[config.mk]
export PLATFORM = ihp-sg13g2
export DESIGN_NAME = inverse_fir_equalizer
export DESIGN_NICKNAME = d
export VERILOG_FILES = /design/src/rtl/inverse_fir_equalizer_pkg.sv /design/src/rtl/inverse_fir_delay_line.sv /design/src/rtl/inverse_fir_equalizer.sv
export SDC_FILE = /design/constraint.sdc
export NUM_CORES = 2
export LEC_CHECK = 0
export BUFFER_PORTS_ARGS = -buffer_cell sg13g2_buf_2
export CORE_ASPECT_RATIO = 0.8
export CORE_MARGIN = 25
export CORE_UTILIZATION = 30
export CTS_CLUSTER_DIAMETER = 80
export DETAILED_ROUTE_END_ITERATION = 10
export GPL_TIMING_DRIVEN = 0
export SYNTH_ARGS = -nofsm -noshare
export SYNTH_HDL_FRONTEND = slang
export SYNTH_SLANG_ARGS = --single-unit
[constraint.sdc]
create_clock -name clk -period 8.5 [get_ports clk]
set_input_delay 0.425 -clock clk [delete_from_list [all_inputs] [get_ports clk]]
set_output_delay 0.425 -clock clk [all_outputs]
set_load 0.02 [all_outputs]
[src/rtl/inverse_fir_equalizer_pkg.sv]
// Shared constants, FSM encoding and the round/saturate helper for the
// inverse-channel FIR equalizer. Q2.13 data, 37-bit accumulator.
// Pure package: no latency, no flow control.
package inverse_fir_equalizer_pkg;

  localparam int TAPS = 31;
  localparam int DW   = 16;
  localparam int FRAC = 13;
  localparam int ACCW = 37;
  localparam int AW   = $clog2(TAPS);

  localparam logic [DW-1:0] Q_MAX = 16'h7FFF;
  localparam logic [DW-1:0] Q_MIN = 16'h8000;

  // Accumulator-width images of the Q2.13 limits and the rounding half-LSB.
  localparam logic signed [ACCW-1:0] SAT_HI   = {{(ACCW-DW){1'b0}}, Q_MAX};
  localparam logic signed [ACCW-1:0] SAT_LO   = {{(ACCW-DW){1'b1}}, Q_MIN};
  localparam logic signed [ACCW-1:0] RND_HALF = ACCW'(1 << (FRAC-1));

  typedef enum logic [1:0] {
    ST_IDLE,
    ST_MAC,
    ST_ROUND,
    ST_HOLD
  } state_t;

  // Q4.26 accumulator -> Q2.13: add half an output LSB, arithmetic shift
  // (so exact ties move toward +inf), then clamp to the 16-bit range.
  function automatic logic [DW-1:0] round_sat(input logic signed [ACCW-1:0] a);
    logic signed [ACCW-1:0] r;
    r = (a + RND_HALF) >>> FRAC;
    if (r > SAT_HI) begin
      return Q_MAX;
    end else if (r < SAT_LO) begin
      return Q_MIN;
    end
    return r[DW-1:0];
  endfunction

endpackage

[src/rtl/inverse_fir_delay_line.sv]
// 31-entry circular sample buffer: one write port, one tap-indexed read port.
// Write takes effect at the edge; read is combinational from tap and wr_ptr.
// No backpressure: the caller decides when wr_en fires.
// Ports: clk, rst_n (sync, active low), flush (sync clear), wr_en/wr_data,
//        tap (k = 0 is the newest sample), rd_data (x[n-k]).
module inverse_fir_delay_line
  import inverse_fir_equalizer_pkg::*;
(
  input  logic          clk,
  input  logic          rst_n,
  input  logic          flush,
  input  logic          wr_en,
  input  logic [DW-1:0] wr_data,
  input  logic [AW-1:0] tap,
  output logic [DW-1:0] rd_data
);

  logic [DW-1:0] mem [TAPS];
  logic [AW-1:0] wr_ptr;
  logic [AW-1:0] newest;
  logic [AW-1:0] rd_idx;

  always_comb begin
    newest = (wr_ptr == '0) ? AW'(TAPS-1) : wr_ptr - 1'b1;
    // (newest - tap) mod 31; the wrapped branch result is always <= 30,
    // so the 5-bit arithmetic cannot alias.
    rd_idx = (newest >= tap) ? newest - tap : newest + AW'(TAPS) - tap;
    rd_data = mem[rd_idx];
  end

  always_ff @(posedge clk) begin
    if (!rst_n || flush) begin
      wr_ptr <= '0;
      for (int i = 0; i < TAPS; i++) begin
        mem[i] <= '0;
      end
    end else if (wr_en) begin
      mem[wr_ptr] <= wr_data;
      wr_ptr      <= (wr_ptr == AW'(TAPS-1)) ? '0 : wr_ptr + 1'b1;
    end
  end

endmodule

[src/rtl/inverse_fir_equalizer.sv]
// 31-tap inverse-channel FIR equalizer, single time-multiplexed MAC, Q2.13.
// One sample per pass: 31 MAC cycles + 1 round cycle, result held until taken.
// in_ready low from accept until the output handshake; out_sample stable under stall.
// Ports: clk, rst_n (sync, active low), flush (sync clear/abort),
//        in_valid/in_ready/in_sample, coef_addr -> coef_data (external table,
//        combinational), out_valid/out_ready/out_sample.
module inverse_fir_equalizer
  import inverse_fir_equalizer_pkg::*;
(
  input  logic          clk,
  input  logic          rst_n,
  input  logic          flush,
  input  logic          in_valid,
  output logic          in_ready,
  input  logic [DW-1:0] in_sample,
  output logic [AW-1:0] coef_addr,
  input  logic [DW-1:0] coef_data,
  output logic          out_valid,
  input  logic          out_ready,
  output logic [DW-1:0] out_sample
);

  state_t state_q, state_d;

  logic                   accept;
  logic                   last_tap;
  logic [DW-1:0]          tap_data;
  logic signed [2*DW-1:0] prod;
  logic signed [ACCW-1:0] prod_ext;
  logic signed [ACCW-1:0] acc;

  inverse_fir_delay_line u_dline (
    .clk     (clk),
    .rst_n   (rst_n),
    .flush   (flush),
    .wr_en   (accept),
    .wr_data (in_sample),
    .tap     (coef_addr),
    .rd_data (tap_data)
  );

  assign prod     = $signed(tap_data) * $signed(coef_data);
  assign prod_ext = {{(ACCW-2*DW){prod[2*DW-1]}}, prod};
  assign last_tap = (coef_addr == AW'(TAPS-1));

  always_comb begin
    state_d  = state_q;
    in_ready = (state_q == ST_IDLE);
    // flush wins over a same-cycle input handshake: the sample is dropped.
    accept   = in_valid && in_ready && !flush;
    case (state_q)
      ST_IDLE:  if (accept)    state_d = ST_MAC;
      ST_MAC:   if (last_tap)  state_d = ST_ROUND;
      ST_ROUND:                state_d = ST_HOLD;
      ST_HOLD:  if (out_ready) state_d = ST_IDLE;
      default:                 state_d = ST_IDLE;
    endcase
    if (flush) begin
      state_d = ST_IDLE;
    end
  end

  always_ff @(posedge clk) begin
    if (!rst_n) begin
      state_q <= ST_IDLE;
    end else begin
      state_q <= state_d;
    end
  end

  always_ff @(posedge clk) begin
    if (!rst_n) begin
      acc        <= '0;
      coef_addr  <= '0;
      out_valid  <= 1'b0;
      out_sample <= '0;
    end else if (flush) begin
      acc       <= '0;
      coef_addr <= '0;
      out_valid <= 1'b0;
    end else begin
      case (state_q)
        ST_IDLE: begin
          if (accept) begin
            acc       <= '0;
            coef_addr <= '0;
          end
        end
        ST_MAC: begin
          acc       <= acc + prod_ext;
          coef_addr <= last_tap ? '0 : coef_addr + 1'b1;
        end
        ST_ROUND: begin
          out_sample <= round_sat(acc);
          out_valid  <= 1'b1;
        end
        ST_HOLD: begin
          if (out_ready) begin
            out_valid <= 1'b0;
          end
        end
        default: ;
      endcase
    end
  end

endmodule

==> reports/metrics.yaml <==
worst_setup_path:
  slowest_delay_ns: 0.54
  crit_required_ns: 8.81
  critPathCaptureType: "flip-flop"
  cp.arrival_ns: 9.06
  critical_path_class: "reg2reg"
  critPathSlowestCell: "nand4_1"
  crit_path_max_fanout: 8
  critPathLaunchType: "flip-flop"
clock_tree:
  cts-htree-levels: 4
  clkSinkCount: 578
  cts_tree: "done"
  cts_buffers: 96
  clk_pin_slew_worst_paths_ns: 0.03
  root_buffer: "buf_16"
  cts_buffer_depth: 3
  insertion_delay_ns: 0.43
routing:
  wire_per_inst_um: 40.5
  wirelength_mm: 382
  via_per_inst: 6.90
  drt_iter0_drc: 7270
  num_vias: 65025
  drc_errors: 0
  antenna_left: 0
  drt_first_pass_iters: 5
synth:
  ys.flop_type: "dfrbpq_1"
  synth_top_area_share_pct: 28.7
  ys_top_cells_by_area: "dfrbpq_1 29%, o21ai_1 9.7%, nand2_1 9.4%"
  ys_seq_area_share_pct: 28.7
  ys_ff_latch: 578
  yosysUniqueCellTypes: 40
  synth_area_sq_mm: 0.0986
  synth_cells: 7809
  syn_avg_cell_area_sq_um: 12.6
  ys_warn_count: 1
  synth_top_area_cell: "dfrbpq_1"
pwr:
  p_leak_nw: 13700
  vdd_ir_drop_max_v: 0.00443
  power.density_mw_per_mm2: 82.9
timing:
  clock_skew_ns: 0.103
  fmax_mhz: 114
  worstMarginPinSlew_ns: 0.659
  maxSlewViolCount: 0
  finalCritPeriodShare_pct: 103
  hold_viol: 0
  setup_ws_ns: -0.251
  setup_violations: 4
  min_period_ns: 8.75
  drv_fanout: 1
  max_slew_margin_pct: 73.7
placed_design:
  place_hpwl_mm: 314
  io_buffers: 27
  dp.cells: 8962
  gp_routability_congestion: 0.682
global_routing:
  grt_pass1_wl_mm: 517
  grt_max_degree: 17
  antenna_found_initial: 4
  gr-usage-all-layers_pct: 12.1
  grt_pass1_vias: 59276
  overflow: 0
die:
  start_util_pct: 30.2
  fp.coreArea_sq_mm: 0.327
  ioPinCount: 60
  die_h_um: 563
  dieArea_sq_mm: 0.389
  nWellTaps: 0
  row_count: 135
  fp.dieW_um: 691
final_layout:
  nets: 9441
  syn_to_final_growth_pct: 18.7
  multiInputGateArea_sq_mm: 0.0588
  layout-drive-gt1-share_pct: 8.71
  final_common_cell: "buf_1"
  register_area_sq_mm: 0.0283
  mostFrequentLayoutCells: "1272 x buf_1, 1261 x nand2_1, 1056 x o21ai_1, 578 x tiehi, 576 x dfrbpq_1"
  finalCoreUtilization_pct: 35.8
  finalNonFillerCells: 9423
  fillCellCount: 21364
outcome:
  violations: "fanout limit, setup timing"
  status: "finished with violations"
worst_hold_path:
  hp-class: "reg2reg"
job:
  cap_viol_max_count: 0
## power breakdown
part	total, W	internal [W]	switching, W
Combinational	0.00327	0.00135	0.00192
Clock	0.00273	0.00175	0.000967
Sequential	0.00370	0.00369	0.00000382
Total	0.00970	0.00680	0.00289
## synthesized netlist by cell type, types with 132 or more instances
cell type,count
nand2_1,1273
o21ai_1,1056
buf_1,618
dfrbpq_1,578
nor2_1,536
xnor2_1,501
inv_1,449
a21oi_1,448
nand3_1,357
a22oi_1,264
a221oi_1,187
xor2_1,161
nor3_1,145
a21o_1,137
buf_2,132
## metal layers
metal   GRT usage, %  routed length, um
Metal3          21.2             177000
Metal2          23.1             139000
Metal5          1.75              19300
Metal4          2.36              46900
## flip-flops by register name (all words and copies together) (netlist names)
| register | count |
|---|---|
| u_dline.mem | 512 |
| acc | 37 |
| out_sample | 16 |
| coef_addr | 5 |
| u_dline.wr_ptr | 5 |
| state_q | 2 |
| out_valid | 1 |
## what timing repair did
item | CTS | global route
gates resized for setup | 357 | 156
pin swaps | 140 | 172
hold buffers | 0 | 1
hold endpoints to repair | 0 | 3
setup endpoints to repair | 28 | 9
gates cloned | 0 | 0
setup buffers | 211 | 166
## worst paths after layout
check                      startpoint             endpoint  slack (ns)  cells after the start
setup reg to reg    u_dline.wr_ptr[2]              acc[36]       -0.25                     70
hold / removal    u_dline.mem[10][12]  u_dline.mem[10][12]        0.29                      2
setup / recovery    u_dline.wr_ptr[2]              acc[36]       -0.25                     70
hold reg to reg   u_dline.mem[10][12]  u_dline.mem[10][12]        0.29                      2
## metrics by stage
stage | worst slack, ns | total power, W | instance area, sq um | hold slack (ns) | TNS [ns]
CTS | -0.0181 | 0.00927 | 115000 | 0.213 | -0.0181
global route | -0.236 | 0.0100 | 117000 | 0.0378 | -0.669
floorplan | 2.03 | 0.00568 | 103000 | 0.264 | 0
finish | -0.251 | 0.00970 | 117000 | 0.287 | -0.766
detailed placement | -3.57 | 0.00633 | 107000 | 0.280 | -53.35
global placement | -0.519 | 0.00620 | 103000 | 0.277 | -1.27
## final cells by class
| cell class | count | share of cell area, % |
|---|---|---|
| diodes | 2 | 0.00931 |
| plain buffers | 927 | 8.24 |
| clock buffers | 104 | 3.96 |
| clock inverters | 11 | 0.0558 |
| inverters | 452 | 2.11 |
| multi-input cells | 5841 | 50.3 |
| flip-flops and latches | 578 | 24.2 |
| tie cells | 578 | 3.59 |
| repair buffers | 930 | 7.57 |
## kinds of logic after synthesis
kind of cell	Yosys count	share of synthesized area, %
DFF	578	28.7
AOI/OAI and AO/OA	2111	21.6
xor gates and xnor gates	662	9.75
buffers and inverters	1389	12.0
other	1	0.00736
muxes	118	3.23
and+or+nand+nor	2950	24.7
## worst max-delay path, delay by kind of cell, from the launching register on
kind	cells	cell delay, ns
compound gates	26	3.17
mux	1	0.09
simple gates	10	1.42
xor+xnor	5	0.79
flops	1	0.18
buf+inv	28	3.08
(Power assumes the default switching activity.)
